==> src/rtl/seq_pkg.sv <==
// Shared definitions for the multi-cycle sequencer: FSM state encodings,
// instruction width and the NOP word loaded into the instruction register.
package seq_pkg;

    localparam int unsigned INSTR_W = 32;
    localparam int unsigned STATE_W = 3;

    // addi x0, x0, 0
    localparam logic [INSTR_W-1:0] NOP = 32'h00000013;

    typedef enum logic [STATE_W-1:0] {
        S_IDLE   = 3'd0,
        S_FETCH  = 3'd1,
        S_DECODE = 3'd2,
        S_EXEC   = 3'd3,
        S_MEM    = 3'd4,
        S_WB     = 3'd5,
        S_HALT   = 3'd6
    } state_t;

endpackage

==> src/rtl/pc_unit.sv <==
// Program counter register, next-PC adder and alignment check.
// Ports:
//   clk, rst   - clock, async active-high reset (pc <= RESET_PC)
//   update     - load next_pc into pc on this edge
//   taken      - select pc+offset instead of pc+4
//   offset     - branch offset, already truncated to PC_W
//   pc         - current PC
//   misaligned - next PC is not 4-byte aligned
module pc_unit #(
    parameter int unsigned      PC_W     = 32,
    parameter logic [PC_W-1:0]  RESET_PC = '0
) (
    input  logic            clk,
    input  logic            rst,
    input  logic            update,
    input  logic            taken,
    input  logic [PC_W-1:0] offset,
    output logic [PC_W-1:0] pc,
    output logic            misaligned
);

    logic [PC_W-1:0] next_pc;

    // Addition wraps modulo 2^PC_W by construction.
    assign next_pc    = pc + (taken ? offset : PC_W'(4));
    assign misaligned = |next_pc[1:0];

    always_ff @(posedge clk or posedge rst) begin
        if (rst) begin
            pc <= RESET_PC;
        end else if (update) begin
            pc <= next_pc;
        end
    end

endmodule

==> src/rtl/seq_core_sequencer.sv <==
// Multi-cycle control and PC block for the sequential core. Steps each
// instruction through FETCH, DECODE, EXEC, optional MEM and WB, using
// req/ready handshakes to both memories, and halts on faults.
// Ports:
//   clk, rst                     - clock, async active-high reset
//   run                          - allow new instructions (sampled in IDLE/WB)
//   imem_req/addr/ready/rdata    - instruction fetch handshake
//   instr                        - instruction register to decode
//   illegal, branch, alu_zero,
//   imm, mem_read, mem_write,
//   reg_write                    - decode/execute controls, stable DECODE..WB
//   dmem_req/ready               - data memory handshake
//   rf_we                        - register-file write strobe (WB only)
//   pc, state, halted, retired   - status
module seq_core_sequencer
    import seq_pkg::*;
#(
    parameter int unsigned      XLEN     = 64,
    parameter int unsigned      PC_W     = 32,
    parameter logic [PC_W-1:0]  RESET_PC = '0,
    parameter int unsigned      CNT_W    = 32
) (
    input  logic               clk,
    input  logic               rst,
    input  logic               run,
    output logic               imem_req,
    output logic [PC_W-1:0]    imem_addr,
    input  logic               imem_ready,
    input  logic [INSTR_W-1:0] imem_rdata,
    output logic [INSTR_W-1:0] instr,
    input  logic               illegal,
    input  logic               branch,
    input  logic               alu_zero,
    input  logic [XLEN-1:0]    imm,
    input  logic               mem_read,
    input  logic               mem_write,
    output logic               dmem_req,
    input  logic               dmem_ready,
    input  logic               reg_write,
    output logic               rf_we,
    output logic [PC_W-1:0]    pc,
    output logic [STATE_W-1:0] state,
    output logic               halted,
    output logic [CNT_W-1:0]   retired
);

    state_t state_q;
    state_t state_d;
    logic   misaligned;
    logic   retire;

    // Only the low PC_W bits of the immediate contribute to the branch target.
    generate
        if (XLEN > PC_W) begin : g_imm_hi
            logic unused_imm_hi;
            assign unused_imm_hi = ^imm[XLEN-1:PC_W];
        end
    endgenerate

    // An instruction retires only when its next PC is aligned.
    assign retire = (state_q == S_WB) && !misaligned;

    pc_unit #(
        .PC_W     (PC_W),
        .RESET_PC (RESET_PC)
    ) u_pc (
        .clk        (clk),
        .rst        (rst),
        .update     (retire),
        .taken      (branch & alu_zero),
        .offset     (imm[PC_W-1:0]),
        .pc         (pc),
        .misaligned (misaligned)
    );

    // State register.
    always_ff @(posedge clk or posedge rst) begin
        if (rst) begin
            state_q <= S_IDLE;
        end else begin
            state_q <= state_d;
        end
    end

    // Next-state logic; ready inputs only matter in their own state.
    always_comb begin
        state_d = state_q;
        case (state_q)
            S_IDLE:   if (run) state_d = S_FETCH;
            S_FETCH:  if (imem_ready) state_d = S_DECODE;
            S_DECODE: state_d = illegal ? S_HALT : S_EXEC;
            S_EXEC:   state_d = (mem_read || mem_write) ? S_MEM : S_WB;
            S_MEM:    if (dmem_ready) state_d = S_WB;
            S_WB: begin
                if (misaligned) begin
                    state_d = S_HALT;
                end else if (run) begin
                    state_d = S_FETCH;
                end else begin
                    state_d = S_IDLE;
                end
            end
            S_HALT:   state_d = S_HALT;
            default:  state_d = S_HALT;
        endcase
    end

    // Instruction register captures the fetched word on the FETCH exit edge.
    always_ff @(posedge clk or posedge rst) begin
        if (rst) begin
            instr <= NOP;
        end else if (state_q == S_FETCH && imem_ready) begin
            instr <= imem_rdata;
        end
    end

    // Retired-instruction counter, wraps naturally.
    always_ff @(posedge clk or posedge rst) begin
        if (rst) begin
            retired <= '0;
        end else if (retire) begin
            retired <= retired + CNT_W'(1);
        end
    end

    // Strobes decoded from the registered state.
    assign imem_req  = (state_q == S_FETCH);
    assign imem_addr = pc;
    assign dmem_req  = (state_q == S_MEM);
    assign rf_we     = (state_q == S_WB) && reg_write;
    assign halted    = (state_q == S_HALT);
    assign state     = state_q;

endmodule

==> config.mk <==
export PLATFORM = ihp-sg13g2
export DESIGN_NAME = seq_core_sequencer
export DESIGN_NICKNAME = d
export VERILOG_FILES = /design/src/rtl/seq_pkg.sv /design/src/rtl/pc_unit.sv /design/src/rtl/seq_core_sequencer.sv
export SDC_FILE = /design/constraint.sdc
export NUM_CORES = 1
export LEC_CHECK = 0
export BUFFER_PORTS_ARGS = -buffer_cell sg13g2_buf_4
export CAP_MARGIN = 20
export CORE_MARGIN = 17
export CORE_UTILIZATION = 48
export CTS_CLUSTER_SIZE = 5
export DETAILED_ROUTE_END_ITERATION = 6
export GPL_ROUTABILITY_DRIVEN = 1
export PLACE_DENSITY = 0.85
export SYNTH_ARGS = -nofsm -noshare
export SYNTH_HDL_FRONTEND = slang
export SYNTH_HIERARCHICAL = 1
export SYNTH_SLANG_ARGS = --single-unit
==> constraint.sdc <==
create_clock -name clk -period 2.9 [get_ports clk]
set_input_delay 0.58 -clock clk [delete_from_list [all_inputs] [get_ports clk]]
set_output_delay 0.58 -clock clk [all_outputs]
set_load 0.01 [all_outputs]
==> ihp-sg13g2_excerpts/config.mk <==
# Some lines of ihp-sg13g2/config.mk
# The design's config.mk overrides what is set with ?=.
export DONT_USE_CELLS += \
sg13g2_lgcp_1 \
sg13g2_sighold \
sg13g2_slgcp_1 \
sg13g2_dfrbp_2
export IO_PLACER_V ?= Metal2
export IO_PLACER_H ?= Metal3
export CORE_MARGIN ?= 17.5
export PLACE_DENSITY ?= 0.65
export MIN_ROUTING_LAYER    ?= Metal2
export MAX_ROUTING_LAYER    ?= Metal5
==> ihp-sg13g2_excerpts/tech.lef <==
# Some lines of ihp-sg13g2/lef/sg13g2_tech.lef
LAYER Metal1
  TYPE ROUTING ;
  DIRECTION HORIZONTAL ;
  PITCH 0.42 ;
  WIDTH 0.16 ;
END Metal1
LAYER Metal2
  TYPE ROUTING ;
  DIRECTION VERTICAL ;
  PITCH 0.48 ;
  WIDTH 0.20 ;
END Metal2
LAYER Metal3
  TYPE ROUTING ;
  DIRECTION HORIZONTAL ;
  PITCH 0.42 ;
  WIDTH 0.20 ;
END Metal3
LAYER Metal4
  TYPE ROUTING ;
  DIRECTION VERTICAL ;
  PITCH 0.48 ;
  WIDTH 0.20 ;
END Metal4
LAYER Metal5
  TYPE ROUTING ;
  DIRECTION HORIZONTAL ;
  PITCH 0.42 ;
  WIDTH 0.20 ;
END Metal5
# Some lines of ihp-sg13g2/lef/sg13g2_stdcell.lef
SITE CoreSite
  CLASS CORE ;
  SIZE 0.48 BY 3.78 ;
END CoreSite
==> ihp-sg13g2_excerpts/setRC.tcl <==
# Some lines of ihp-sg13g2/setRC.tcl
# Resistance in kohm and capacitance in pF, per um of wire. Final timing uses extracted values instead.
set_layer_rc -layer Metal2 -resistance 2.53519E-03 -capacitance 1.69121E-04
set_layer_rc -layer Metal3 -resistance 1.54329E-03 -capacitance 1.82832E-04
set_layer_rc -layer Metal4 -resistance 6.31424E-04 -capacitance 1.66454E-04
set_layer_rc -layer Metal5 -resistance 6.84051E-04 -capacitance 8.57431E-05
set_wire_rc -signal -resistance 2.07259E-03 -capacitance 1.73072E-04
set_wire_rc -clock -resistance 2.48603E-03 -capacitance 1.44812E-04
==> ihp-sg13g2_excerpts/cells.lib <==
/* An excerpt, not the whole library; the values are those that the flow read. Cells: for some kinds
   of gate, the type with the most total area after synthesis of run 1. It also covers part of the
   worst setup path after synthesis of run 1. Delay tables are given for some arcs of that path.
   Further tables are examples, with their first few index points only. Everything else is left out.
   */
/* ihp-sg13g2/lib/sg13g2_stdcell_typ_1p20V_25C.lib */
library (sg13g2_stdcell_typ_1p20V_25C) {
  delay_model : table_lookup;
  capacitive_load_unit (1,pf);
  leakage_power_unit : "1pW";
  time_unit : "1ns";
  voltage_unit : "1V";
  nom_temperature : 25;
  nom_voltage : 1.2;
  operating_conditions (sg13g2_stdcell_typ_1p20V_25C) {
    process : 1;
    temperature : 25;
    voltage : 1.2;
  }
  power_lut_template (POWER_7x7ds1) {
    variable_1 : input_transition_time;
    variable_2 : total_output_net_capacitance;
  }
  lu_table_template (TIMING_DELAY_7x7ds1) {
    variable_1 : input_net_transition;
    variable_2 : total_output_net_capacitance;
  }
  power_lut_template (passive_POWER_7x1ds1) {
    variable_1 : input_transition_time;
  }
  cell (sg13g2_buf_8) {
    area : 23.5872;
    pin (X) {
      direction : "output";
      function : "A";
      max_capacitance : 2.4;
      timing () {
        related_pin : "A";
        timing_sense : positive_unate;
        timing_type : combinational;
        cell_rise (TIMING_DELAY_7x7ds1) {
          index_1 ("0.0186, 0.0966, 0.174, 0.3294, 0.6408, 1.263, 2.5074");
          index_2 ("0.001, 0.1872, 0.312, 0.5184, 0.864, 1.44, 2.4");
          values ( \
            "0.0558704, 0.128711, 0.172578, 0.244419, 0.365035, 0.565099, 0.898737", \
            "0.0936785, 0.167695, 0.211413, 0.283443, 0.403843, 0.604508, 0.938082", \
            "0.118276, 0.194256, 0.23788, 0.309986, 0.430223, 0.630608, 0.964049", \
            "0.153844, 0.234287, 0.277558, 0.348997, 0.468887, 0.668695, 1.00243", \
            "0.202884, 0.292883, 0.335451, 0.406911, 0.526009, 0.725633, 1.05896", \
            "0.269509, 0.377137, 0.419155, 0.489546, 0.608051, 0.806617, 1.13888", \
            "0.359444, 0.487487, 0.536873, 0.606497, 0.725066, 0.923544, 1.25452" \
          );
        }
      }
    }
    pin (A) {
      direction : "input";
      capacitance : 0.00856578;
    }
  }
  cell (sg13g2_dfrbpq_1) {
    area : 48.9888;
    cell_leakage_power : 510.516;
    pin (Q) {
      direction : "output";
      function : "IQ";
      max_capacitance : 0.3;
    }
    pin (CLK) {
      direction : "input";
      capacitance : 0.00276968;
      internal_power () {
        rise_power (passive_POWER_7x1ds1) {
          index_1 ("0.0186, 0.0966, 0.174");
          values ( \
            "0.0110468, 0.0106605, 0.0106869" \
          );
        }
      }
    }
    pin (D) {
      direction : "input";
      capacitance : 0.00141962;
    }
    pin (RESET_B) {
      direction : "input";
      capacitance : 0.00508666;
    }
    ff (IQ,IQN) {
      clear : "RESET_B'";
      clocked_on : "CLK";
      next_state : "D";
    }
  }
  cell (sg13g2_nand2b_1) {
    area : 9.072;
    pin (Y) {
      direction : "output";
      function : "!(!A_N*B)";
      max_capacitance : 0.3;
      timing () {
        related_pin : "A_N";
        timing_sense : positive_unate;
        timing_type : combinational;
        cell_fall (TIMING_DELAY_7x7ds1) {
          index_1 ("0.0186, 0.0966, 0.174, 0.3294, 0.6408, 1.263, 2.5074");
          index_2 ("0.001, 0.0234, 0.039, 0.0648, 0.108, 0.18, 0.3");
          values ( \
            "0.0626503, 0.158686, 0.222765, 0.32854, 0.505194, 0.799829, 1.29049", \
            "0.0948581, 0.191487, 0.25572, 0.361616, 0.538731, 0.83314, 1.32399", \
            "0.11484, 0.211766, 0.276001, 0.381948, 0.558875, 0.853438, 1.34449", \
            "0.142651, 0.240671, 0.305152, 0.411212, 0.588038, 0.882696, 1.37386", \
            "0.179495, 0.280579, 0.34457, 0.450354, 0.627321, 0.922105, 1.41301", \
            "0.224471, 0.333789, 0.397423, 0.502937, 0.67897, 0.973889, 1.46451", \
            "0.27708, 0.403655, 0.467955, 0.573956, 0.750569, 1.04411, 1.53455" \
          );
        }
      }
    }
    pin (A_N) {
      direction : "input";
      capacitance : 0.00224218;
    }
    pin (B) {
      direction : "input";
      capacitance : 0.00302537;
    }
  }
  cell (sg13g2_o21ai_1) {
    area : 9.072;
    cell_leakage_power : 126.64;
    pin (Y) {
      direction : "output";
      function : "!((A1+A2)*B1)";
      max_capacitance : 0.3;
    }
    pin (A1) {
      direction : "input";
      capacitance : 0.00337155;
    }
    pin (A2) {
      direction : "input";
      capacitance : 0.0033406;
    }
    pin (B1) {
      direction : "input";
      capacitance : 0.00320963;
    }
  }
  cell (sg13g2_xnor2_1) {
    area : 14.5152;
    cell_leakage_power : 194.767;
    pin (Y) {
      direction : "output";
      function : "!(A^B)";
      max_capacitance : 0.3;
      internal_power () {
        related_pin : "B";
        rise_power (POWER_7x7ds1) {
          index_1 ("0.0186, 0.0966");
          index_2 ("0.001, 0.0234, 0.039");
          values ( \
            "0.00795466, 0.0079216, 0.00774113", \
            "0.00761747, 0.00777512, 0.00773681" \
          );
        }
      }
    }
    pin (A) {
      direction : "input";
      capacitance : 0.00562179;
    }
    pin (B) {
      direction : "input";
      capacitance : 0.00508831;
    }
  }
}
Cells and area after synthesis of run 1, for the excerpt's cell types
Instances and area: dfrbpq_1 (number 99, area 4849.9 sq um); xnor2_1 (number 64, area 929.0 sq um); o21ai_1 (number 78, area 707.6 sq um); buf_8 (number 6, area 141.5 sq um); nand2b_1 (number 7, area 63.5 sq um); types not in the excerpt (32) (number 602, area 5837.6 sq um); total (number 856, area 12529.2 sq um).

Worst setup path after synthesis of run 1, arc by arc
No wires, ideal clock.

Kind: input to register. Input arrival: 0.5800 ns.

Arcs: and2_1 (arc B to X, edge in and out rise to rise, input slew 0.0000 ns, load 0.0171 pF, cell delay 0.1129 ns, arrival at the output 0.6929 ns); buf_8 (arc A to X, edge in and out rise to rise, input slew 0.0808 ns, load 0.0342 pF, cell delay 0.0991 ns, arrival at the output 0.7921 ns); buf_4 (arc A to X, edge in and out rise to rise, input slew 0.0330 ns, load 0.0315 pF, cell delay 0.1035 ns, arrival at the output 0.8956 ns); buf_4 (arc A to X, edge in and out rise to rise, input slew 0.0485 ns, load 0.0303 pF, cell delay 0.1110 ns, arrival at the output 1.0065 ns); buf_1 (arc A to X, edge in and out rise to rise, input slew 0.0480 ns, load 0.0279 pF, cell delay 0.1406 ns, arrival at the output 1.1471 ns); buf_1 (arc A to X, edge in and out rise to rise, input slew 0.1218 ns, load 0.0282 pF, cell delay 0.1696 ns, arrival at the output 1.3167 ns); buf_1 (arc A to X, edge in and out rise to rise, input slew 0.1235 ns, load 0.0282 pF, cell delay 0.1701 ns, arrival at the output 1.4868 ns); buf_1 (arc A to X, edge in and out rise to rise, input slew 0.1235 ns, load 0.0288 pF, cell delay 0.1719 ns, arrival at the output 1.6587 ns); buf_1 (arc A to X, edge in and out rise to rise, input slew 0.1260 ns, load 0.0311 pF, cell delay 0.1789 ns, arrival at the output 1.8376 ns); a22oi_1 (arc B2 to Y, edge in and out rise to fall, input slew 0.1352 ns, load 0.0109 pF, cell delay 0.1206 ns, arrival at the output 1.9582 ns); nand2b_1 (arc A_N to Y, edge in and out fall to fall, input slew 0.1054 ns, load 0.0087 pF, cell delay 0.1302 ns, arrival at the output 2.0884 ns); nor4_1 (arc C to Y, edge in and out fall to rise, input slew 0.0702 ns, load 0.0057 pF, cell delay 0.1701 ns, arrival at the output 2.2584 ns); nand4_1 (arc C to Y, edge in and out rise to fall, input slew 0.1608 ns, load 0.0036 pF, cell delay 0.1412 ns, arrival at the output 2.3996 ns); buf_4 (arc A to X, edge in and out fall to fall, input slew 0.0903 ns, load 0.0322 pF, cell delay 0.1188 ns, arrival at the output 2.5184 ns); nor4_1 (arc A to Y, edge in and out fall to rise, input slew 0.0411 ns, load 0.0052 pF, cell delay 0.1734 ns, arrival at the output 2.6918 ns); xor2_1 (arc B to X, edge in and out rise to rise, input slew 0.1522 ns, load 0.0014 pF, cell delay 0.1239 ns, arrival at the output 2.8157 ns).

Arrival time: 2.8157 ns. Data required time: 2.7761 ns. Setup slack: -0.0396 ns.

==> results of run 1 <==
## final timing paths
| kind | end | cells past startpoint |
|---|---|---|
| max in group asynchronous | state[0] | 5 |
| worst max register to register | u_pc/pc[30] | 12 |
| worst min-delay path | retired[31] | 1 |
| worst max-delay path | u_pc/pc[30] | 16 |
| worst min register to register | retired[31] | 1 |
| min in group asynchronous | retired[28] | 2 |
## power groups by stage
stage | sequential, W | clock, W | combinational, W
6_report | 0.00182 | 0.00126 | 0.000201
3_5_place_dp | 0.00184 | 0 | 0.000199
4_1_cts | 0.00182 | 0.00128 | 0.000200
3_3_place_gp | 0.00184 | 0 | 0.000194
2_1_floorplan | 0.00184 | 0 | 0.000113
5_1_grt | 0.00182 | 0.00134 | 0.000221
## registers in the layout, summed over array words and instances (netlist names)
name and count:
instr 32, retired 32, state 3, u_pc/pc 32
## per-layer routing
| metal | GRT usage [%] | vias up | part of all wire (%) |
|---|---|---|---|
| Metal5 | 0 | - | 0 |
| Metal4 | 0.208 | 0 | 3.0 |
| Metal3 | 15.9 | 168 | 46 |
| Metal2 | 24.5 | 2901 | 51 |
| Metal1 | - | 3419 | - |
## cells by family after synthesis
family | after synthesis | share of synthesized area, %
XOR/XNOR | 95 | 11.0
AND/OR/NAND/NOR | 310 | 21.9
multiplexers | 30 | 4.34
flip-flops | 99 | 38.7
buffers and inverters | 138 | 9.14
AO/OA/AOI/OAI | 184 | 14.9
## cell type report
cell class | instances | share of cell area (%)
Clock buffer | 17 | 4.65
Clock inverter | 13 | 0.439
Inverter | 44 | 1.50
Multi-Input combinational cell | 619 | 40.6
Sequential cell | 99 | 30.1
Timing Repair Buffer | 293 | 22.7
## per-stage QoR
step / util (%) / total power [W]
floorplan: - / 0.00196
global placement: 59.7 / 0.00204
detailed placement: 59.7 / 0.00204
CTS: 62.9 / 0.00331
global route: 62.9 / 0.00338
finish: 62.9 / 0.00329
## layout by cell type, fill, tap and decap left out, types with 2 or more instances in the layout
master and n:
or3_1 3, buf_2 7, xnor2_1 64, a21o_1 9, nand2b_1 7, inv_1 56
nand3_1 28, and2_1 32, buf_1 77, nor4_1 9, nand2_1 81, o21ai_1 78
a22oi_1 29, xor2_1 31, nor4_2 2, or2_1 15, and4_1 4, mux2_1 30
a221oi_1 21, nor2b_1 28, buf_4 209, and3_1 9, nand4_1 12, or4_1 2
nor3_1 16, nor2_1 54, buf_16 16, dfrbpq_1 99, nand3b_1 2, or3_2 2
a21oi_1 47
==> flow_metrics.tcl, run 1 <==
set metrics [dict create \
    timing.setup.tns_ps 0 \
    grt_antenna_before_repair 0 \
    grt_pass1_vias 6459 \
    path_delay_family "compound AO/OA/AOI/OAI gates" \
    hold_buffers 0 \
    final_cell_area_mm2 0.0161 \
    cts_repair_resize_count 0 \
    cts_tree "built" \
    clock_path_buffers 2 \
    maxSlewHeadroom_pct 81.4 \
    status "finished with violations" \
    netlist_top_cells_count "99 x dfrbpq_1, 81 x nand2_1, 78 x o21ai_1" \
    cp.required_ps 3080 \
    yosys.area.top_type "dfrbpq_1" \
    num_io_pins 242 \
    yosysTopAreaCellShare_pct 38.7 \
    hold_class "flip-flop to flip-flop" \
    pwr-share-comb_pct 6.1 \
    coreArea_mm2 0.0256 \
    cp_slowest_cell "a221oi_1" \
    post-cts-setup-buffers 0 \
    worstPathArrival_ps 2810 \
    power.leakage_nw 717 \
    die-area_mm2 0.0382 \
    dr_total_vias 6488 \
    dp.cells 1055 \
    rsz0062_at_grt "no" \
    end_kind "flip-flop" \
    nNetsFinal 1181 \
    via_per_inst 5.98 \
    dr.pass1.iters 5 \
    fillCellCount 1311 \
    yosysMostFrequentCell "dfrbpq_1" \
    synth_area_mm2 0.0125 \
    crit_path_max_incr_delay_ps 320 \
    critPathLaunch "alu_zero" \
    port_buffers 209 \
    grt_first_pass_wirelength_mm 44.7 \
    cap_viol_max_count 0 \
    h-tree-depth 4 \
    dp_hpwl_mm 22.9 \
    r2r_start "u_pc/pc[4]" \
    clock_sinks 99 \
    finalMaxSlewViolations 0 \
    die_w_um 196 \
    synth_cell_types 37 \
    violations "fanout limit" \
    ys_seq_elements 99 \
    syn_avg_cell_area_um2 14.6 \
    synth_cells 856 \
    metal4_length_um 863 \
    regArea_mm2 0.00485 \
    power.clock.fraction_pct 38.4 \
    timing_hold_violations_final 0 \
    wl_metal3_mm 13.0 \
    p_sw_share_pct 16.1 \
    post-place-ws_ps -0.751 \
    drc 0 \
    finClkSkew_ps 19.8 \
    gp_congestion 0.582 \
    syn_nets 963 \
    crit_type "input pin to flip-flop" \
    grt-ovfl-total 0 \
    pwr-share-seq_pct 55.5 \
    wirelength_metal2_mm 14.6 \
    die_h_um 196 \
    p_per_area_mw_per_mm2 204 \
    multi_input_comb_area_mm2 0.00654 \
    worstPathCellList "buf_4 > and2_1 > buf_2 > buf_2 > nand2_1 > nor4_1 > a221oi_1 > o21ai_1 > a21o_1 > nand4_1 > a221oi_1 > nor4_1 > nor4_2 > mux2_1 > o21ai_1 > xnor2_1" \
    syn2layout_area_growth_pct 28.5 \
    internal-power_w 0.00276 \
    drv_fanout 1 \
    clock.fmax_mhz 380 \
    synth_flop_cell "dfrbpq_1" \
    grt_max_degree 17 \
    diodes 0 \
    hp-start "retired[31]" \
    worst_pin_slew_ps 466 \
    fin_hold_ws_ps 283 \
    setup_ws_ps 272 \
    cts_buffers 17 \
    track_usage_pct 9.88 \
    cp_num_buf_inv 3 \
    regToRegSetupSlack_ps 510 \
    ir_drop_v 0.00364 \
    fin_cells 1085 \
    tap_cells 0 \
    totalWireLength_mm 28.4 \
    finalSetupViolCount 0 \
    ant_nets 0 \
    worstPathMaxFanout 8 \
    initial_core_util_pct 48.9 \
    drtIter0Drc 346 \
    drt-wirelength-per-cell_um 26.2 \
    fin_crit_sh_pct 90.6 \
    yosys-top-cells-area "dfrbpq_1 39%, xnor2_1 7.4%, o21ai_1 5.6%, nand2_1 4.7%, mux2_1 4.3%" \
    startpoint_type "input pin" \
    yosysWarnings 4 \
    yosysSeqAreaShare_pct 38.7 \
    drive_above_1_share_pct 22.3 \
    finalCriticalPeriod_ps 2630 \
    placed_area_mm2 0.0153 \
    cts_root_buf "buf_8" \
    clk_latency_ps 310 \
    clk_pin_slew_ps 30 \
    power.switching_w 0.000528 \
    rows 42 \
]
No activity file was read; power rests on OpenSTA's default activity.
==> run 2, diff against run 1 <==
--- a/config.mk
+++ b/config.mk
@@ -10,4 +10,5 @@
 export CORE_MARGIN = 17
 export CORE_UTILIZATION = 48
+export CTS_CLUSTER_DIAMETER = 50
 export CTS_CLUSTER_SIZE = 5
 export DETAILED_ROUTE_END_ITERATION = 6
@@ -16,4 +17,3 @@
 export SYNTH_ARGS = -nofsm -noshare
 export SYNTH_HDL_FRONTEND = slang
-export SYNTH_HIERARCHICAL = 1
 export SYNTH_SLANG_ARGS = --single-unit
==> constraint.sdc (replaced) <==
create_clock -name clk -period 2.9 [get_ports clk]
set_input_delay 0.58 -clock clk [delete_from_list [all_inputs] [get_ports clk]]
set_output_delay 0.58 -clock clk [all_outputs]
set_load 0.05 [all_outputs]
==> flow_metrics.tcl, run 2 <==
set metrics [dict create \
    status "finished with violations" \
    violations "fanout limit" \
    p_per_area_mw_per_mm2 470 \
    clock_path_buffers 2 \
    hp-start "retired[31]" \
    critPathLaunch "alu_zero" \
    totalWireLength_mm 30.2 \
    clk_pin_slew_ps 30 \
    synthSimpleGateAreaFrac_pct 21.5 \
    via_per_inst 6.13 \
    timing.setup.tns_ps 0 \
    r2r_start "u_pc.pc[1]" \
    dr_total_vias 6646 \
    dp_hpwl_mm 24.0 \
    timing.rr.end "u_pc.pc[31]" \
    drt-wirelength-per-cell_um 27.8 \
    cts_tree "built" \
    cp.required_ps 3070 \
    ff2ff_path_depth 12 \
    power.total_w 0.00755 \
    synth_area_mm2 0.0125 \
    cap_viol_max_count 0 \
    hold_class "flip-flop to flip-flop" \
    worstPathArrival_ps 2700 \
    die-area_mm2 0.0382 \
    synth_flop_cell "dfrbpq_1" \
    timing_hold_violations_final 0 \
    yosysTopAreaCellShare_pct 38.7 \
    nNetsFinal 1180 \
    maxSlewHeadroom_pct 85.9 \
    reg_top3 "instr (32), retired (32), u_pc.pc (32)" \
    die_h_um 196 \
    cts_root_buf "buf_8" \
    placed_area_mm2 0.0152 \
    finalCriticalPeriod_ps 2530 \
    syn2layout_area_growth_pct 28.2 \
    num_io_pins 242 \
    ant_nets 0 \
    clock_sinks 99 \
    synth_comb_area_leader "simple AND/OR/NAND/NOR gates" \
    h-tree-depth 4 \
    final_common_cell "buf_4" \
    crit_type "input pin to flip-flop" \
    post-cts-setup-buffers 0 \
    drv_fanout 1 \
    finClkSkew_ps 5.41 \
    hold_depth 1 \
    netlist_top_cells_count "103 x o21ai_1, 99 x dfrbpq_1, 92 x buf_1" \
    dp.cells 1054 \
    rows 42 \
    setup_ws_ps 371 \
    die_w_um 196 \
    muxShareOfSynthArea_pct 4.50 \
    gp_congestion 0.607 \
    syn_avg_cell_area_um2 14.4 \
    synth_cells 868 \
    initial_core_util_pct 49.1 \
    synth_cell_types 33 \
    fin_cells 1084 \
    grt-ovfl-total 0 \
    ir_drop_v 0.0187 \
    clock.fmax_mhz 395 \
    tap_cells 0 \
    end_kind "flip-flop" \
    regToRegSetupSlack_ps 420 \
    post-place-ws_ps 117 \
    whs_endpoint "retired[31]" \
    fillCellCount 1283 \
    hold_buffers 0 \
    yosysSeqAreaShare_pct 38.7 \
    finalMaxSlewViolations 0 \
    track_usage_pct 10.3 \
    startpoint_type "input pin" \
    worstPathMaxFanout 8 \
    ys_seq_elements 99 \
    port_buffers 209 \
    power.leakage_nw 720 \
    yosysWarnings 1 \
    clk_latency_ps 300 \
    mostFrequentLayoutCells "209 x buf_4, 103 x o21ai_1, 99 x dfrbpq_1, 83 x buf_1, 68 x nand2_1" \
    drtIter0Drc 505 \
    yosysMostFrequentCell "o21ai_1" \
    fin_crit_sh_pct 87.2 \
    dr.pass1.iters 5 \
    drive_above_1_share_pct 21.6 \
    syn_nets 975 \
    drc 0 \
    grt_antenna_before_repair 0 \
    grt_max_degree 17 \
    diodes 0 \
    rsz0062_at_grt "no" \
    cts_buffers 17 \
    worst_pin_slew_ps 353 \
    cts_repair_resize_count 0 \
    grt_first_pass_wirelength_mm 46.4 \
    finalSetupViolCount 0 \
    yosys-top-cells-area "dfrbpq_1 39%, o21ai_1 7.5%, xnor2_1 7.0%, buf_1 5.3%, mux2_1 4.3%" \
    synth-xor-area-share_pct 9.62 \
    final_cell_area_mm2 0.0161 \
    coreArea_mm2 0.0255 \
    yosys.area.top_type "dfrbpq_1" \
    synth-compound-area-share_pct 16.5 \
    grt_pass1_vias 6542 \
]
## run 2: cell count changes after synthesis, moves of 4 or more
cell      before  now
a21o_1         9   16
buf_2         11    5
xor2_1        31   23
nand2b_1       7   11
nor2b_1       28   19
nand2_1       81   68
buf_1         67   92
inv_1         43   35
a221oi_1      21   14
buf_4          9    4
o21ai_1       78  103
nor3_1        16   22
xnor2_1       64   60
## run 2: kinds of logic (layout without fill, tap and decap cells)
kind of cell	Yosys count	in the layout
and+or+nand+nor	304	304
AOI/OAI and AO/OA	207	207
buffers and inverters	144	360
DFF	99	99
xor gates and xnor gates	83	83
muxes	31	31
## run 2: per-layer routing
layer	global-route usage (%)	routed length, um	vias up
Metal5	0	0	-
Metal2	25.6	15500	3042
Metal4	0.359	940	0
Metal1	-	-	3427
Metal3	16.5	13700	177
## run 2: area by class of cell
| type | instances | area, um^2 | area share [%] |
|---|---|---|---|
| Inverter | 35 | 191 | 1.19 |
| Clock inverter | 13 | 70.8 | 0.440 |
| Multi-Input combinational cell | 625 | 6530 | 40.6 |
| Sequential cell | 99 | 4850 | 30.2 |
| Timing Repair Buffer | 295 | 3680 | 22.9 |
| Clock buffer | 17 | 749 | 4.66 |
## run 2: stage by stage
stage | hold WS (ps) | utilization [%]
final | 286 | 62.9
after CTS | 288 | 62.9
after floorplan | 281 | -
after detailed placement | 290 | 59.7
after global routing | 306 | 62.9
after global placement | 273 | 59.7
## run 2: critical path: stages
cell and delay [ps]:
buf_4 70, and2_1 170, a21o_1 130, nand4_1 230, nor2_2 190, a22oi_1 190, o21ai_1 200, a22oi_1 120
o21ai_1 240, o21ai_1 200, a221oi_1 210, or4_1 130, nand3_1 60
## run 2: worst max path at each step
stage,slack (ps),end
CTS,420,u_pc.pc[31]
detailed placement,120,u_pc.pc[31]
global route,170,u_pc.pc[31]
global placement,160,u_pc.pc[31]
finish,370,u_pc.pc[31]
floorplan,270,retired[31]
## run 2: report_power, final
| group | switching (W) | internal, W | total [W] |
|---|---|---|---|
| Sequential | 0.000344 | 0.00249 | 0.00284 |
| Clock | 0.000439 | 0.000839 | 0.00128 |
| Combinational | 0.00213 | 0.00130 | 0.00343 |
==> run 3, diff against run 2 <==
BUFFER_PORTS_ARGS = -buffer_cell sg13g2_buf_2   (was -buffer_cell sg13g2_buf_4)
CTS_CLUSTER_DIAMETER = default   (was 50)
==> flow_metrics.tcl, run 3 (synthesized netlist as in run 2, its figures left out) <==
set metrics [dict create \
    clock.fmax_mhz 382 \
    initial_core_util_pct 49.1 \
    drc 0 \
    crit_type "input pin to flip-flop" \
    tap_cells 0 \
    rsz0062_at_grt "no" \
    hold_class "flip-flop to flip-flop" \
    dr.pass1.iters 5 \
    worstPathMaxFanout 8 \
    hold_buffers 0 \
    rows 42 \
    violations "fanout limit" \
    worstPathArrival_ps 2790 \
    cp_slowest_cell "o21ai_1" \
    die-area_mm2 0.0382 \
    grt-ovfl-total 0 \
    coreArea_mm2 0.0255 \
    port_buffers 209 \
    clk_latency_ps 290 \
    fin_cells 1084 \
    clock_sinks 99 \
    mostFrequentLayoutCells "210 x buf_2, 103 x o21ai_1, 99 x dfrbpq_1, 84 x buf_1, 68 x nand2_1" \
    drtIter0Drc 388 \
    maxSlewHeadroom_pct 85.9 \
    power.total_w 0.00717 \
    end_kind "flip-flop" \
    ant_nets 0 \
    grt_max_degree 17 \
    cap_viol_max_count 0 \
    startpoint_type "input pin" \
    cpMostUsedCell "o21ai_1" \
    finalSetupViolCount 0 \
    crit_path_max_incr_delay_ps 260 \
    finClkSkew_ps 4.13 \
    timing_hold_violations_final 0 \
    die_h_um 196 \
    h-tree-depth 4 \
    diodes 0 \
    pwr-share-seq_pct 39.2 \
    multi_input_comb_area_mm2 0.00653 \
    cts_tree "built" \
    grt_pass1_vias 6457 \
    final_common_cell "buf_2" \
    syn2layout_area_growth_pct 19.1 \
    clock_path_buffers 2 \
    power.leakage_nw 764 \
    dr_total_vias 6573 \
    drive_above_1_share_pct 21.5 \
    track_usage_pct 9.52 \
    regArea_mm2 0.00485 \
    grt_antenna_before_repair 0 \
    p_sw_share_pct 39.6 \
    power.switching_w 0.00284 \
    timing.setup.tns_ps 0 \
    cts_root_buf "buf_8" \
    worstPathCellList "buf_2 > and2_1 > a21o_1 > nand4_1 > nor2_2 > a22oi_1 > o21ai_1 > a22oi_1 > o21ai_1 > o21ai_1 > a221oi_1 > or4_1 > nand3_1" \
    dp.cells 1054 \
    clk_pin_slew_ps 30 \
    drv_fanout 1 \
    post-cts-setup-buffers 0 \
    grt_first_pass_wirelength_mm 43.6 \
    gp_congestion 0.597 \
    cts_buffers 17 \
    drt-wirelength-per-cell_um 25.8 \
    finalCriticalPeriod_ps 2620 \
    p_per_area_mw_per_mm2 480 \
    worst_pin_slew_ps 353 \
    pwr-share-comb_pct 43.0 \
    power.clock.fraction_pct 17.8 \
    via_per_inst 6.06 \
    nNetsFinal 1180 \
    ir_drop_v 0.0113 \
    fillCellCount 1356 \
    fin_crit_sh_pct 90.3 \
    cts_repair_resize_count 0 \
    status "finished with violations" \
    totalWireLength_mm 28.0 \
    dp_hpwl_mm 22.6 \
    num_io_pins 242 \
    cp.required_ps 3070 \
    internal-power_w 0.00433 \
    reg_top3 "instr (32), retired (32), u_pc.pc (32)" \
    finalMaxSlewViolations 0 \
    die_w_um 196 \
]
-- run 3: changes by cell type in the layout (fill, tap and decap cells not counted) --
| cell | previous run | this run |
|---|---|---|
| buf_1 | 83 | 84 |
| buf_2 | 2 | 210 |
| buf_4 | 209 | 0 |
-- run 3: power groups by stage --
stage | Sequential, W | Combinational, W | Clock, W
after floorplan | 0.00342 | 0.00168 | 0
after detailed placement | 0.00282 | 0.00307 | 0
after global routing | 0.00286 | 0.00329 | 0.00135
after CTS | 0.00281 | 0.00309 | 0.00130
final | 0.00281 | 0.00308 | 0.00128
after global placement | 0.00280 | 0.00303 | 0
-- run 3: through the flow --
step	hold slack (ps)	worst slack (ps)	area, um^2	util, %
2_1_floorplan	281	273	12500	-
3_3_place_gp	270	114	14100	55.3
3_5_place_dp	274	17.5	14100	55.3
4_1_cts	283	279	14900	58.5
5_1_grt	301	58.4	14900	58.5
6_report	278	280	14900	58.5
-- run 3: per-layer routing --
layer / global-route usage, % / up-vias / part of all wire [%] / wire (um)
Metal3: 15.8 / 160 / 47 / 13300
Metal4: 0 / 2 / 2.9 / 798
Metal5: 0 / - / 0.011 / 3
Metal2: 23.1 / 2989 / 50 / 13900
Metal1: - / 3422 / - / -
-- run 3: critical path, delay by kind of cell --
family	cells	cell delay (ps)
compound gates	7	1360
buf+inv	1	60
simple gates	5	790
-- run 3: final cells by class --
type / instances / share of cell area, %
clock inverter: 13 / 0.474
clock buffer: 17 / 5.02
inverter: 35 / 1.28
timing repair buffer: 295 / 17.0
sequential: 99 / 32.5
multi-input combinational: 625 / 43.7
-- run 3: final timing paths --
kind,start,to,slack (ps),cells after the start
max in group asynchronous,rst,retired[9],1650,5
max reg2reg,u_pc.pc[1],u_pc.pc[31],380,12
min reg2reg,retired[31],retired[31],280,1
max,alu_zero,u_pc.pc[31],280,13
min in group asynchronous,rst,u_pc.pc[0],580,2
min,retired[31],retired[31],280,1
